$ cat src/rtl/add_pkg.sv
// Shared constants and helpers for the pipelined add/subtract unit.
package add_pkg;

  localparam logic OP_ADD = 1'b0;
  localparam logic OP_SUB = 1'b1;

  function automatic int slice_width(input int width, input int stages);
    return width / stages;
  endfunction

endpackage

$ cat src/rtl/add_slice.sv
// One registered pipeline slice: adds bits [IDX*SW +: SW] and forwards operands, partial result and carry.
module add_slice #(
  parameter int WIDTH = 32,
  parameter int SW    = 16,
  parameter int IDX   = 0
) (
  input  logic             clk,
  input  logic             reset_n,
  input  logic             load,
  input  logic             valid_in,
  input  logic [WIDTH-1:0] a_in,
  input  logic [WIDTH-1:0] b_in,
  input  logic [WIDTH-1:0] r_in,
  input  logic             carry_in,
  output logic             valid,
  output logic [WIDTH-1:0] a_q,
  output logic [WIDTH-1:0] b_q,
  output logic [WIDTH-1:0] r_q,
  output logic             carry_q
);

  logic [SW:0]      sum;
  logic [WIDTH-1:0] r_next;

  assign sum = {1'b0, a_in[IDX*SW +: SW]} + {1'b0, b_in[IDX*SW +: SW]} + {{SW{1'b0}}, carry_in};

  always_comb begin
    r_next = r_in;
    r_next[IDX*SW +: SW] = sum[SW-1:0];
  end

  always_ff @(posedge clk or negedge reset_n) begin
    if (!reset_n) begin
      valid   <= 1'b0;
      a_q     <= '0;
      b_q     <= '0;
      r_q     <= '0;
      carry_q <= 1'b0;
    end else if (load) begin
      valid   <= valid_in;
      a_q     <= a_in;
      b_q     <= b_in;
      r_q     <= r_next;
      carry_q <= sum[SW];
    end
  end

endmodule

$ cat src/rtl/addsub_pipe.sv
// Pipelined add/subtract unit: carry ripples one slice per clock, valid/ready handshake with backpressure.
module addsub_pipe
  import add_pkg::*;
#(
  parameter int WIDTH  = 32,
  parameter int STAGES = 2
) (
  input  logic             clk,
  input  logic             reset_n,
  input  logic             in_valid,
  output logic             in_ready,
  input  logic [WIDTH-1:0] a,
  input  logic [WIDTH-1:0] b,
  input  logic             op,
  output logic             out_valid,
  input  logic             out_ready,
  output logic [WIDTH-1:0] result,
  output logic             carry_out,
  output logic             overflow,
  output logic             zero
);

  localparam int SW   = slice_width(WIDTH, STAGES);
  localparam int LAST = STAGES - 1;

  logic [STAGES-1:0] v;
  logic [STAGES-1:0] adv;
  logic [STAGES-1:0] c_s;
  logic [WIDTH-1:0]  a_s [STAGES];
  logic [WIDTH-1:0]  b_s [STAGES];
  logic [WIDTH-1:0]  r_s [STAGES];

  // A stage stalls only if it and every stage downstream hold a beat while the consumer refuses.
  always_comb begin
    adv = '0;
    for (int k = 0; k < STAGES; k++) begin
      logic stall;
      stall = !out_ready;
      for (int j = k; j < STAGES; j++) begin
        stall = stall && v[j];
      end
      adv[k] = !stall;
    end
  end

  assign in_ready = adv[0];

  for (genvar k = 0; k < STAGES; k++) begin : g_stage
    logic [WIDTH-1:0] a_i;
    logic [WIDTH-1:0] b_i;
    logic [WIDTH-1:0] r_i;
    logic             c_i;
    logic             v_i;

    if (k == 0) begin : g_first
      // Subtraction is a + ~b + 1, so the inversion and carry-in happen once at entry.
      assign a_i = a;
      assign b_i = (op == OP_SUB) ? ~b : b;
      assign r_i = '0;
      assign c_i = (op == OP_SUB);
      assign v_i = in_valid;
    end else begin : g_next
      assign a_i = a_s[k-1];
      assign b_i = b_s[k-1];
      assign r_i = r_s[k-1];
      assign c_i = c_s[k-1];
      assign v_i = v[k-1];
    end

    add_slice #(
      .WIDTH (WIDTH),
      .SW    (SW),
      .IDX   (k)
    ) u_slice (
      .clk      (clk),
      .reset_n  (reset_n),
      .load     (adv[k]),
      .valid_in (v_i),
      .a_in     (a_i),
      .b_in     (b_i),
      .r_in     (r_i),
      .carry_in (c_i),
      .valid    (v[k]),
      .a_q      (a_s[k]),
      .b_q      (b_s[k]),
      .r_q      (r_s[k]),
      .carry_q  (c_s[k])
    );
  end

  assign out_valid = v[LAST];
  assign result    = r_s[LAST];
  assign carry_out = c_s[LAST];
  assign overflow  = (a_s[LAST][WIDTH-1] == b_s[LAST][WIDTH-1]) &&
                     (r_s[LAST][WIDTH-1] != a_s[LAST][WIDTH-1]);
  assign zero      = ~|r_s[LAST];

endmodule

$ cat config.mk
export PLATFORM = asap7
export DESIGN_NAME = addsub_pipe
export DESIGN_NICKNAME = d
export VERILOG_FILES = /design/src/rtl/add_pkg.sv /design/src/rtl/add_slice.sv /design/src/rtl/addsub_pipe.sv
export SDC_FILE = /design/constraint.sdc
export NUM_CORES = 1
export LEC_CHECK = 0
export BUFFER_PORTS_ARGS = -buffer_cell BUFx3_ASAP7_75t_R
export CAP_MARGIN = 10
export CORE_UTILIZATION = 40
export CORNER = TC
export CTS_CLUSTER_DIAMETER = 10
export CTS_CLUSTER_SIZE = 10
export DETAILED_ROUTE_END_ITERATION = 10
export PLACE_DENSITY = 0.62
export REMOVE_ABC_BUFFERS = 1
export SETUP_SLACK_MARGIN = 10.0
export SLEW_MARGIN = 20
export SYNTH_ARGS = -nofsm -noshare
export SYNTH_HDL_FRONTEND = slang
export SYNTH_SLANG_ARGS = --single-unit
$ cat constraint.sdc
# times in ps, capacitances in fF
create_clock -name clk -period 630 [get_ports clk]
set_input_delay 126 -clock clk [delete_from_list [all_inputs] [get_ports clk]]
set_output_delay 126 -clock clk [all_outputs]
set_load 1 [all_outputs]
Word level (Yosys, flattened, before mapping)
Index checks and enable logic that the tools add are counted.
{"block": "totals", "register_bits": 180, "in_bits": 69, "output_inout_bits": 37, "wordCells": 26}
{"block": "classes", "add_sub_neg": 4, "eq_ne": 2, "muxes": 1, "n_bitwise": 1, "n_reduce_logical": 8}
{"cell": "$add 16x16->17", "n": 2}
{"cell": "$add 17x1->17", "n": 2}
{"cell": "$mux 32", "n": 1}
{"cell": "$not 32->32", "n": 1}
{"cell": "$reduce_or 32->1", "n": 1}
{"cell": "$logic_and 1x1->1", "n": 4}
{"cell": "$logic_not 1->1", "n": 3}
{"cell": "$eq 1x1->1", "n": 1}
{"cell": "$ne 1x1->1", "n": 1}

Logic depth before layout (Yosys ltp)
Gate-level depths: netlist of the first run.
{"block": "logic_depth", "word_depth": 4, "ltp_mapped": 14, "mapped_depth_nobuf": 12}

Hierarchy
Synthesis of the first run repeated with hierarchy kept, for this count alone.
{"block": "unflattened", "cells_unflattened": 1143, "hier_area_um2": 158.383}
{"module": "add_slice at g_stage[0].u_slice", "n_inst": 1, "cells_per_inst": 543, "area_each_um2": 75.976, "seq_area_each_um2": 37.150}
{"module": "add_slice at g_stage[1].u_slice", "n_inst": 1, "cells_per_inst": 543, "area_each_um2": 75.131, "seq_area_each_um2": 37.150}
{"module": "addsub_pipe", "n_inst": 1, "cells_per_inst": 57, "area_each_um2": 7.275, "seq_area_each_um2": 0.000}

Worst setup path after synthesis of the first run
No wires, ideal clock.
{"block": "synth_timing", "kind": "input to register", "start": "in op", "end": "reg g_stage[0].u_slice.r_q[14]", "t_arrival_ps": 565.1, "required_ps": 621.4, "setup_slack_ps": 56.3, "stages": 14, "path_cell_list": "BUFx2 -> BUFx3 -> BUFx3 -> BUFx2 -> BUFx2 -> XOR2x2 -> FAx1 -> NAND2x1 -> MAJx2 -> AO32x1 -> AOI211x1 -> OA31x2 -> XNOR2x2 -> AO21x1"}
{"block": "synth_between", "elab_chain_cells": 3}
{"item": "from (decl)", "line_no": "addsub_pipe.sv:14", "rtl": "input logic op,"}
{"item": "$mux 32", "line_no": "addsub_pipe.sv:58", "rtl": "assign b_i = (op == OP_SUB) ? ~b : b;"}
{"item": "$add 16x16->17", "line_no": "add_slice.sv:25", "rtl": "assign sum = {1'b0, a_in[IDX*SW +: SW]} + {1'b0, b_in[IDX*SW +: SW]} + {{SW{1'b0}}, carry_in};"}
{"item": "$add 17x1->17 (*)", "line_no": "add_slice.sv:25"}
{"item": "to (signal assigned)", "line_no": "add_slice.sv:43", "rtl": "r_q <= r_next;"}
{"item": "to (decl)", "line_no": "add_slice.sv:18", "rtl": "output logic [WIDTH-1:0] r_q,"}
Mark *: on every way between the ends. The rest lies on a longest branch, timed or not.
A chain may end at the register's enable or synchronous reset.

Final worst setup path of the first run
{"block": "layout_timing", "start": "reg g_stage[0].u_slice.a_q[16]", "end": "reg g_stage[1].u_slice.carry_q"}
{"block": "layout_between", "elab_chain_cells": 2}
{"item": "from (decl)", "line_no": "add_slice.sv:16", "rtl": "output logic [WIDTH-1:0] a_q,"}
{"item": "from (signal assigned)", "line_no": "add_slice.sv:41", "rtl": "a_q <= a_in;"}
{"item": "$add 16x16->17", "line_no": "add_slice.sv:25"}
{"item": "$add 17x1->17", "line_no": "add_slice.sv:25"}
{"item": "to (signal assigned)", "line_no": "add_slice.sv:44", "rtl": "carry_q <= sum[SW];"}
{"item": "to (decl)", "line_no": "add_slice.sv:19", "rtl": "output logic carry_q"}
No other way between the ends.

==> results of run 1 <==
==> state kept, by name (all words and copies together), names as in the netlist <==
name and cells:
g_stage.u_slice.a_q 17, g_stage.u_slice.b_q 17, g_stage.u_slice.carry_q 2, g_stage.u_slice.r_q 48, g_stage.u_slice.valid 2
==> through the flow <==
| step | hold WS [ps] | setup WS (ps) | instance area (µm²) |
|---|---|---|---|
| after global routing | 59.0 | 165 | 107 |
| final | 55.6 | 180 | 107 |
| after global placement | 56.6 | 139 | 106 |
| after CTS | 55.9 | 177 | 107 |
| after detailed placement | 57.1 | 138 | 106 |
| after floorplan | 55.2 | -118 | 92.8 |
==> worst reg2reg max path: cells and delay by family (launching register included) <==
kind	cells	stage delay [ps]
AND/OR/NAND/NOR	1	42
flip-flops	1	67
buffers and inverters	2	42
adder cells (fa/ha/maj)	6	184
AO/OA/AOI/OAI	3	92
==> placed cells by master (no fill, tap or decap), types with 3 or more instances in the layout <==
master	synthesis	final
BUFx3	4	108
DFFASRHQNx1	86	86
TIEHIx1	1	86
AO21x1	79	79
INVx1	64	63
NOR2x1	53	53
XNOR2x2	51	51
NAND2x1	48	48
OA21x2	46	46
XOR2x2	38	38
AND2x2	35	35
MAJx2	23	23
OR2x2	15	15
OR3x1	14	14
AO221x1	12	12
OA211x2	11	11
BUFx4	0	9
AND3x1	7	7
AOI21x1	7	7
AND4x1	6	6
AND5x1	4	4
OAI21x1	4	4
AOI211x1	4	4
INVx3	0	3
AO32x1	3	3
AOI22x1	3	3
FAx1	3	3
==> power by group through the flow <==
stage / Clock (µW) / Sequential [µW] / Combinational [µW]
finish: 97.1 / 230 / 275
global route: 103 / 233 / 289
CTS: 99.2 / 231 / 278
detailed placement: 0 / 235 / 277
global placement: 0 / 235 / 277
floorplan: 0 / 230 / 208
==> cell usage after synthesis <==
cell         count
DFFASRHQNx1     86
AO21x1          79
INVx1           64
NOR2x1          53
XNOR2x2         51
NAND2x1         48
OA21x2          46
XOR2x2          38
AND2x2          35
BUFx2           25
MAJx2           23
OR2x2           15
OR3x1           14
AO221x1         12
OA211x2         11
AND3x1           7
AOI21x1          7
AND4x1           6
AND5x1           4
AOI211x1         4
BUFx3            4
OAI21x1          4
AO32x1           3
AOI22x1          3
FAx1             3
NOR3x1           2
OA31x2           2
OR4x1            2
AO22x1           1
AO31x2           1
AOI221x1         1
INVx2            1
NAND3x1          1
OA22x2           1
OAI22x1          1
TIEHIx1          1
XNOR2x1          1
==> layout make-up <==
type	count	share of cell area
Clock buffer	10	0.0105
Clock inverter	6	0.00503
Inverter	65	0.0269
Multi-Input combinational cell	479	0.499
Sequential cell	86	0.304
Tap cell	110	0.0299
Tie cell	86	0.0351
Timing Repair Buffer	109	0.0894
==> layer usage <==
layer,track usage,share of wire,vias up
M4,0.0187,0.062,66
M5,0.0206,0.030,0
M7,0,0,-
M3,0.136,0.48,240
M6,0,0,0
M2,0.171,0.43,3399
M1,-,-,2455
==> kinds of logic (layout without fill, tap and decap cells) <==
group           after synthesis  after routing  synth area share
flops                        86             86             0.357
compound gates              176            176             0.205
simple gates                187            187             0.184
xor+xnor                     90             90             0.158
fa+ha+maj                    26             26            0.0398
other cells                   1             86          0.000479
buf+inv                      94            190            0.0551
==> how the worst min path moves through the flow <==
stage	from	end	slack, ps	cells after the start
finish	g_stage[0].u_slice.valid$_DFFE_PN0N_	g_stage[1].u_slice.valid$_DFFE_PN0N_	56	1
global route	g_stage[1].u_slice.carry_q$_DFFE_PN0N_	g_stage[1].u_slice.carry_q$_DFFE_PN0N_	59	1
CTS	g_stage[0].u_slice.valid$_DFFE_PN0N_	g_stage[1].u_slice.valid$_DFFE_PN0N_	56	1
detailed placement	g_stage[0].u_slice.valid$_DFFE_PN0N_	g_stage[1].u_slice.valid$_DFFE_PN0N_	57	1
global placement	g_stage[0].u_slice.valid$_DFFE_PN0N_	g_stage[1].u_slice.valid$_DFFE_PN0N_	57	1
floorplan	g_stage[1].u_slice.carry_q$_DFFE_PN0N_	g_stage[1].u_slice.carry_q$_DFFE_PN0N_	55	1
==> flow_summary.toml, run 1 <==
[status]
outcome = "finished, final reports clean"

[detailed_routing]
m3_length_um = 822
ant_nets = 0
vias = 6160
m4WireLength_um = 107
drtIter0Drc = 190
dr.pass1.iters = 3
wl_m2_um = 735
viasPerCell = 6.48
drc = 0
wl_per_cell_um = 1.81
wl_um = 1720

[sta]
slew_headroom = 0.453
finalSetupTns_ps = 0
final_max_slew_viol_count = 0
finalHoldViolations = 0
fmax_ghz = 2.22
worstMarginPinSlew_ps = 175
rsz0062_at_grt = "false"
setup_viol_count_final = 0
finClkSkew_ps = 4.84
min_period_ps = 450
period_share = 0.714

[finish]
nFillCells = 1234
final_util = 0.480
area_delta_synth_final_pct = 17.6
n_antenna_cell = 0
regArea_um2 = 32.6
multi_input_comb_area_um2 = 53.6
drive_above_1_share = 0.416
final_cell_count_no_fill = 951
fin_nets = 908

[worst_setup_path]
timing.reg2reg.setup_slack_ps = 180
cp-start-kind = "register"
cp_top_family = "adder cells"
reg2reg_from = "g_stage[0].u_slice.a_q[16]$_DFFE_PN0N_"
setup.worst_path.start = "g_stage[0].u_slice.a_q[16]$_DFFE_PN0N_"
cp_common_cell = "MAJx2"
crit_chain = "INVx1 > FAx1 > INVx1 > FAx1 > MAJx2 > MAJx2 > MAJx2 > MAJx2 > OA211x2 > OA211x2 > OR4x1 > AOI22x1"
slowest_delay_ps = 67
path_max_fanout = 4
cp_slowest_cell = "DFFASRHQNx1"
cp.arrival_ps = 494
rr_endpoint = "g_stage[1].u_slice.carry_q$_DFFE_PN0N_"
r2r_cells = 12
critical_path_depth = 12
cp_data_required_time_ps = 674
critPathBufInv = 2
worst_setup_path_endpoint = "g_stage[1].u_slice.carry_q$_DFFE_PN0N_"
crit_type = "reg -> reg"
crit_path_end_kind = "register"

[floorplan]
dieArea_um2 = 293
io_pins = 106
die_y_um = 17.1
rows = 55
core-area_um2 = 224
start_util = 0.408
die_w_um = 17.1

[clock_network]
root_buffer = "BUFx4"
clk_latency_ps = 66
cts_buffer_depth = 2
post_cts.repair.setup_buffers = 0
clock_sinks = 86
cts_hold_repair.buffers = 0
cts_tree = "built"
cts_made_buffers = 9
htree_num_levels = 3
cts_resized = 0
clkTransAtPathRegs_ps = 28

[synthesis]
yosysWarnings = 1
synth_top_area_frac = 0.357
seq_area_frac_synth = 0.357
syn_area_um2 = 91.3
synth-seq-cells = 86
synth.area.top_cells = "DFFASRHQNx1 36%, XNOR2x2 9.0%, AO21x1 7.6%, XOR2x2 6.7%, OA21x2 5.1%"
synth_top_cell_by_area = "DFFASRHQNx1"
avgSynthCellArea_um2 = 0.138
syn_inst = 660
yosysUniqueCellTypes = 37

[grt]
track_usage = 0.0708
grt_overflow_total = 0
grt_pass1_vias = 5630
grt_max_degree = 63
grt_pass1_wl_um = 2740

[placement]
portBuffers = 105
dp.cells = 935
hpwl_um = 1330
gp_congestion = 0.532

[pwr]
combPwrFrac = 0.457
worst_ir_drop_vdd_uv = 1770
p_seq_frac = 0.382
power.switching_uw = 210
intPower_uw = 392
leakage_uw = 0.0712
powerDensity_nw_per_um2 = 5610
total_power_uw = 602
sw_frac_of_total = 0.349
clkPwrFrac = 0.161

[run]
drv_cap = 0

[hold_path]
holdCritPathClass = "reg -> reg"
Note: power is estimated with default switching activity, not from simulation.
==> run 2, diff against run 1 <==
Clock period 630 ps to 420 ps, I/O delays scaled along.
==> run 2 against run 1 <==
Compared with the run above:
- the run now ends with negative setup slack unresolved
- final area increased by 2.3%
- die area unchanged
- critical path depth unchanged
- first-iteration DRC count is 25% lower
==> flow_summary.toml, run 2 (synthesis gave the netlist of run 1 again) <==
[grt]
grt_pass1_vias = 5807
track_usage = 0.0722
grt_pass1_wl_um = 2800
grt_overflow_total = 0
grt_max_degree = 64

[hold_path]
hold_start = "a[16]"
min_to = "g_stage[0].u_slice.a_q[16]$_DFFE_PN0N_"
holdCritPathClass = "in -> reg"
whs_path_depth = 2

[status]
violations = "negative setup slack"
outcome = "finished with violations"

[run]
drv_cap = 0

[detailed_routing]
drtIter0Drc = 143
vias = 6274
drc = 0
wl_um = 1730
ant_nets = 0
m4WireLength_um = 116
m3_length_um = 820
wl_m2_um = 737
dr.pass1.iters = 4
viasPerCell = 6.47
wl_per_cell_um = 1.79

[clock_network]
cts_made_buffers = 9
root_buffer = "BUFx4"
cts_tree = "built"
clk_latency_ps = 69
clkTransAtPathRegs_ps = 32
htree_num_levels = 3
cts_buffer_depth = 2
cts_hold_repair.buffers = 0
clock_sinks = 86

[finish]
final_cell_area_um2 = 110
n_antenna_cell = 0
largest_register_ffs = 48
top_register = "g_stage.u_slice.r_q"
area_delta_synth_final_pct = 20.2
fin_nets = 927
drive_above_1_share = 0.431
nFillCells = 1259
reg_top3 = "g_stage.u_slice.r_q: 48 flops, g_stage.u_slice.a_q: 17 flops, g_stage.u_slice.b_q: 17 flops"
final_common_cell = "BUFx3"
layout_common_cells = "125 x BUFx3, 86 x DFFASRHQNx1, 86 x TIEHIx1, 79 x AO21x1, 61 x INVx1"

[floorplan]
dieArea_um2 = 293
die_y_um = 17.1
start_util = 0.408
io_pins = 106
die_w_um = 17.1
rows = 55
core-area_um2 = 224

[pwr]
leakage_uw = 0.0735
clkPwrFrac = 0.163
sw_frac_of_total = 0.358
intPower_uw = 593
combPwrFrac = 0.463
power.switching_uw = 330
worst_ir_drop_vdd_uv = 2250
total_power_uw = 923
powerDensity_nw_per_um2 = 8410
p_seq_frac = 0.374

[worst_setup_path]
timing.reg2reg.setup_slack_ps = -7
cp.arrival_ps = 476
rr_endpoint = "g_stage[1].u_slice.carry_q$_DFFE_PN0N_"
crit_path_end_kind = "register"
r2r_cells = 12
cp_data_required_time_ps = 468
reg2reg_from = "g_stage[0].u_slice.a_q[16]$_DFFE_PN0N_"
crit_type = "reg -> reg"
path_max_fanout = 4
cp-start-kind = "register"

[sta]
setup_viol_count_final = 1
fin_ws_ps = -7.29
finClkSkew_ps = 5.85
worstMarginPinSlew_ps = 215
fmax_ghz = 2.34
slew_headroom = 0.329
finalHoldViolations = 0
period_share = 1.02
rsz0062_at_grt = "true"
min_period_ps = 427
final_max_slew_viol_count = 0

[placement]
portBuffers = 105
gp_congestion = 0.558
dpl_cell_area_um2 = 107
hpwl_um = 1360
-- run 2: critical path: stages, from the launching register on --
cell	delay (ps)
DFFASRHQNx1	70
INVx2	15
FAx1	22
INVx1	19
FAx1	26
MAJx2	35
MAJx2	30
MAJx2	29
MAJx2	29
OA211x2	34
OA211x2	39
OR4x1	41
AOI22x1	15
-- run 2: worst max path at each step --
stage                                                      start                                      to  slack [ps]  depth (start not counted)
final                     g_stage[0].u_slice.a_q[16]$_DFFE_PN0N_  g_stage[1].u_slice.carry_q$_DFFE_PN0N_          -7                         12
after global routing      g_stage[0].u_slice.a_q[16]$_DFFE_PN0N_  g_stage[1].u_slice.carry_q$_DFFE_PN0N_         -20                         12
after CTS                 g_stage[0].u_slice.a_q[16]$_DFFE_PN0N_  g_stage[1].u_slice.carry_q$_DFFE_PN0N_         -12                         12
after detailed placement  g_stage[0].u_slice.a_q[16]$_DFFE_PN0N_  g_stage[1].u_slice.carry_q$_DFFE_PN0N_         -16                         12
after global placement    g_stage[0].u_slice.a_q[16]$_DFFE_PN0N_  g_stage[1].u_slice.carry_q$_DFFE_PN0N_          -9                         12
after floorplan                                        out_ready  g_stage[0].u_slice.carry_q$_DFFE_PN0N_        -286                          6
-- run 2: power groups by stage --
stage | Clock (µW) | Combinational [µW] | Sequential, µW
detailed placement | 0 | 424 | 353
finish | 150 | 428 | 345
CTS | 153 | 430 | 346
global placement | 0 | 423 | 352
floorplan | 0 | 311 | 345
global route | 160 | 450 | 350
-- run 2: per-stage QoR --
stage	hold slack, ps	setup TNS [ps]	std cells	setup slack, ps	utilization
2_1_floorplan	55.2	-11764	716	-286	-
3_3_place_gp	57.5	-8.96	947	-8.96	0.477
3_5_place_dp	58.6	-22.9	947	-16.4	0.477
4_1_cts	26.4	-16.8	968	-11.6	0.490
5_1_grt	23.5	-48.7	970	-19.6	0.491
6_report	29.4	-7.29	970	-7.29	0.491
-- run 2: timing repair --
| item | CTS | global route |
|---|---|---|
| resized for setup | 1 | 1 |
| hold endpoints to repair | 0 | 0 |
| setup endpoints to repair | 3 | 4 |
| pin swaps | 4 | 3 |
| setup buffers | 5 | 2 |
| gates cloned | 0 | 0 |
-- run 2: area by class of cell --
type / count / area [µm²] / share of cell area
Timing Repair Buffer: 128 / 11.4 / 0.104
Clock buffer: 9 / 0.919 / 0.00837
Tie cell: 86 / 3.76 / 0.0343
Inverter: 65 / 2.92 / 0.0266
Tap cell: 110 / 3.21 / 0.0292
Clock inverter: 7 / 1.37 / 0.0125
Multi-Input combinational cell: 479 / 53.6 / 0.488
Sequential cell: 86 / 32.6 / 0.297
-- run 2: per-layer routing --
layer / vias to the layer above / GRT usage / part of all wire
M4: 63 / 0.0191 / 0.067
M3: 239 / 0.136 / 0.47
M5: 2 / 0.0264 / 0.035
M6: 0 / 0 / 0
M1: 2492 / - / -
M2: 3478 / 0.173 / 0.43
M7: - / 0 / 0
==> run 3, diff against run 2 <==
Settings changed: CORE_UTILIZATION 40 to 54, CTS_BUF_LIST set to BUFx4_ASAP7_75t_R, PLACE_DENSITY 0.62 to 0.78, SKIP_LAST_GASP set to 1.
==> run 3 against run 2 <==
Compared with the run above:
- hold slack got worse by 11 ps
- global-route usage grew 2.2 points
- clock skew shrank 0.55 ps
- clock-buffer cell count unchanged
- sequential power hardly changed
- the run still ends with negative setup slack unresolved
- power is 0.74% lower
- via count increased by 2.1%
- largest cell class unchanged
- utilization up 17 points
- fmax grew 0.34%
- cell count fell by 2.1%
- first-iteration DRC count rose by 17%
- die area down 23%
==> flow_summary.toml, run 3 (synthesis gave the netlist of run 1 again) <==
[finish]
layout_common_cells = "119 x BUFx3, 86 x DFFASRHQNx1, 86 x TIEHIx1, 79 x AO21x1, 62 x INVx1"
n_antenna_cell = 0
area_delta_synth_final_pct = 19.4
final_common_cell = "BUFx3"
largest_register_ffs = 48
nFillCells = 858
top_register = "g_stage.u_slice.r_q"
fin_nets = 923
reg_top3 = "g_stage.u_slice.r_q: 48 flops, g_stage.u_slice.a_q: 17 flops, g_stage.u_slice.b_q: 17 flops"
final_cell_area_um2 = 109
drive_above_1_share = 0.429

[sta]
fin_ws_ps = -5.82
finalSetupTns_ps = -5.82
finalHoldViolations = 0
worstMarginPinSlew_ps = 110
final_max_slew_viol_count = 0
min_period_ps = 426
fmax_ghz = 2.35
period_share = 1.01
rsz0062_at_grt = "true"
slew_headroom = 0.655
finClkSkew_ps = 5.29
setup_viol_count_final = 1
holdWs_ps = 18.5

[worst_setup_path]
setup.worst_path.start = "g_stage[0].u_slice.a_q[16]$_DFFE_PN0N_"
cp-start-kind = "register"
cp.arrival_ps = 473
path_max_fanout = 4
crit_type = "reg -> reg"
cp_data_required_time_ps = 467
crit_path_end_kind = "register"
reg2reg_from = "g_stage[0].u_slice.a_q[16]$_DFFE_PN0N_"

[clock_network]
htree_num_levels = 3
clkTransAtPathRegs_ps = 30
cts_buffer_depth = 2
cts_made_buffers = 9
cts_hold_repair.buffers = 0
clock_sinks = 86
cts_tree = "built"
clk_latency_ps = 67
root_buffer = "BUFx4"

[placement]
portBuffers = 105
gp_congestion = 0.580
hpwl_um = 1340
dpl_cell_area_um2 = 106

[detailed_routing]
vias = 6405
wl_um = 1710
drtIter0Drc = 167
dr.pass1.iters = 4
viasPerCell = 6.74
ant_nets = 0
drc = 0
wl_per_cell_um = 1.79

[floorplan]
die_w_um = 15
die_y_um = 15
core-area_um2 = 164
io_pins = 106
dieArea_um2 = 225
rows = 47
start_util = 0.555

[hold_path]
holdCritPathClass = "in -> async"

[run]
drv_cap = 0

[pwr]
leakage_uw = 0.0738
worst_ir_drop_vdd_uv = 2480
powerDensity_nw_per_um2 = 8410
total_power_uw = 916

[grt]
grt_max_degree = 87
grt_overflow_total = 0
grt_pass1_vias = 6051
grt_pass1_wl_um = 2820
track_usage = 0.0945

[status]
outcome = "finished with violations"
violations = "negative setup slack"
==> run 3: through the flow <==
stage	worst slack (ps)	instances	utilization
3_5_place_dp	-12.5	928	0.645
4_1_cts	-11.2	947	0.658
5_1_grt	-20.6	950	0.663
6_report	-5.82	950	0.663
3_3_place_gp	-9.44	928	0.645
2_1_floorplan	-286	716	-
==> run 3: what timing repair did <==
item	in CTS	in global routing
setup buffers	3	1
gates resized for setup	2	1
pin swaps	6	3
endpoints found under the setup margin	4	4
==> run 3: cell type report <==
class                      instances  area (µm²)  area share
multi-input combinational        479        53.7       0.493
sequential                        86        32.6       0.299
timing repair buffer             124        11.5       0.105
tie                               86        3.76      0.0345
inverter                          65        2.90      0.0266
tap                               94        2.74      0.0251
clock buffer                       9       0.919     0.00843
clock inverter                     7       0.904     0.00829
==> run 3: routing by layer <==
| metal | wire length, µm | vias to the layer above | GRT usage |
|---|---|---|---|
| M7 | 0 | - | 0 |
| M2 | 626 | 3537 | 0.210 |
| M4 | 137 | 68 | 0.0238 |
| M6 | 0 | 0 | 0 |
| M1 | - | 2484 | - |
| M5 | 68 | 0 | 0.0331 |
| M3 | 872 | 316 | 0.195 |
==> run 3: where the power goes <==
part | internal, µW | switching, µW
clock | 48.8 | 94.3
combinational | 247 | 179
sequential | 294 | 53.0
==> run 3: critical path, cell delays in order, from the launching register on <==
cell and delay, ps:
DFFASRHQNx1 65, INVx1 19, FAx1 24, INVx1 19, FAx1 26, MAJx2 35, MAJx2 30, MAJx2 29
MAJx2 29, OA211x2 33, OA211x2 38, OR4x1 41, AOI22x1 16
==> run 3: worst paths after layout <==
path / to / slack, ps / cells past startpoint
worst max-delay path: g_stage[1].u_slice.carry_q$_DFFE_PN0N_ / -6 / 12
worst min-delay path: g_stage[0].u_slice.a_q[31]$_DFFE_PN0N_ / 19 / 1
worst max register to register: g_stage[1].u_slice.carry_q$_DFFE_PN0N_ / -6 / 12
worst min register to register: g_stage[1].u_slice.carry_q$_DFFE_PN0N_ / 59 / 1
max in group asynchronous: g_stage[0].u_slice.b_q[20]$_DFFE_PN0N_ / 318 / 2
min in group clk: g_stage[0].u_slice.a_q[16]$_DFFE_PN0N_ / 31 / 2
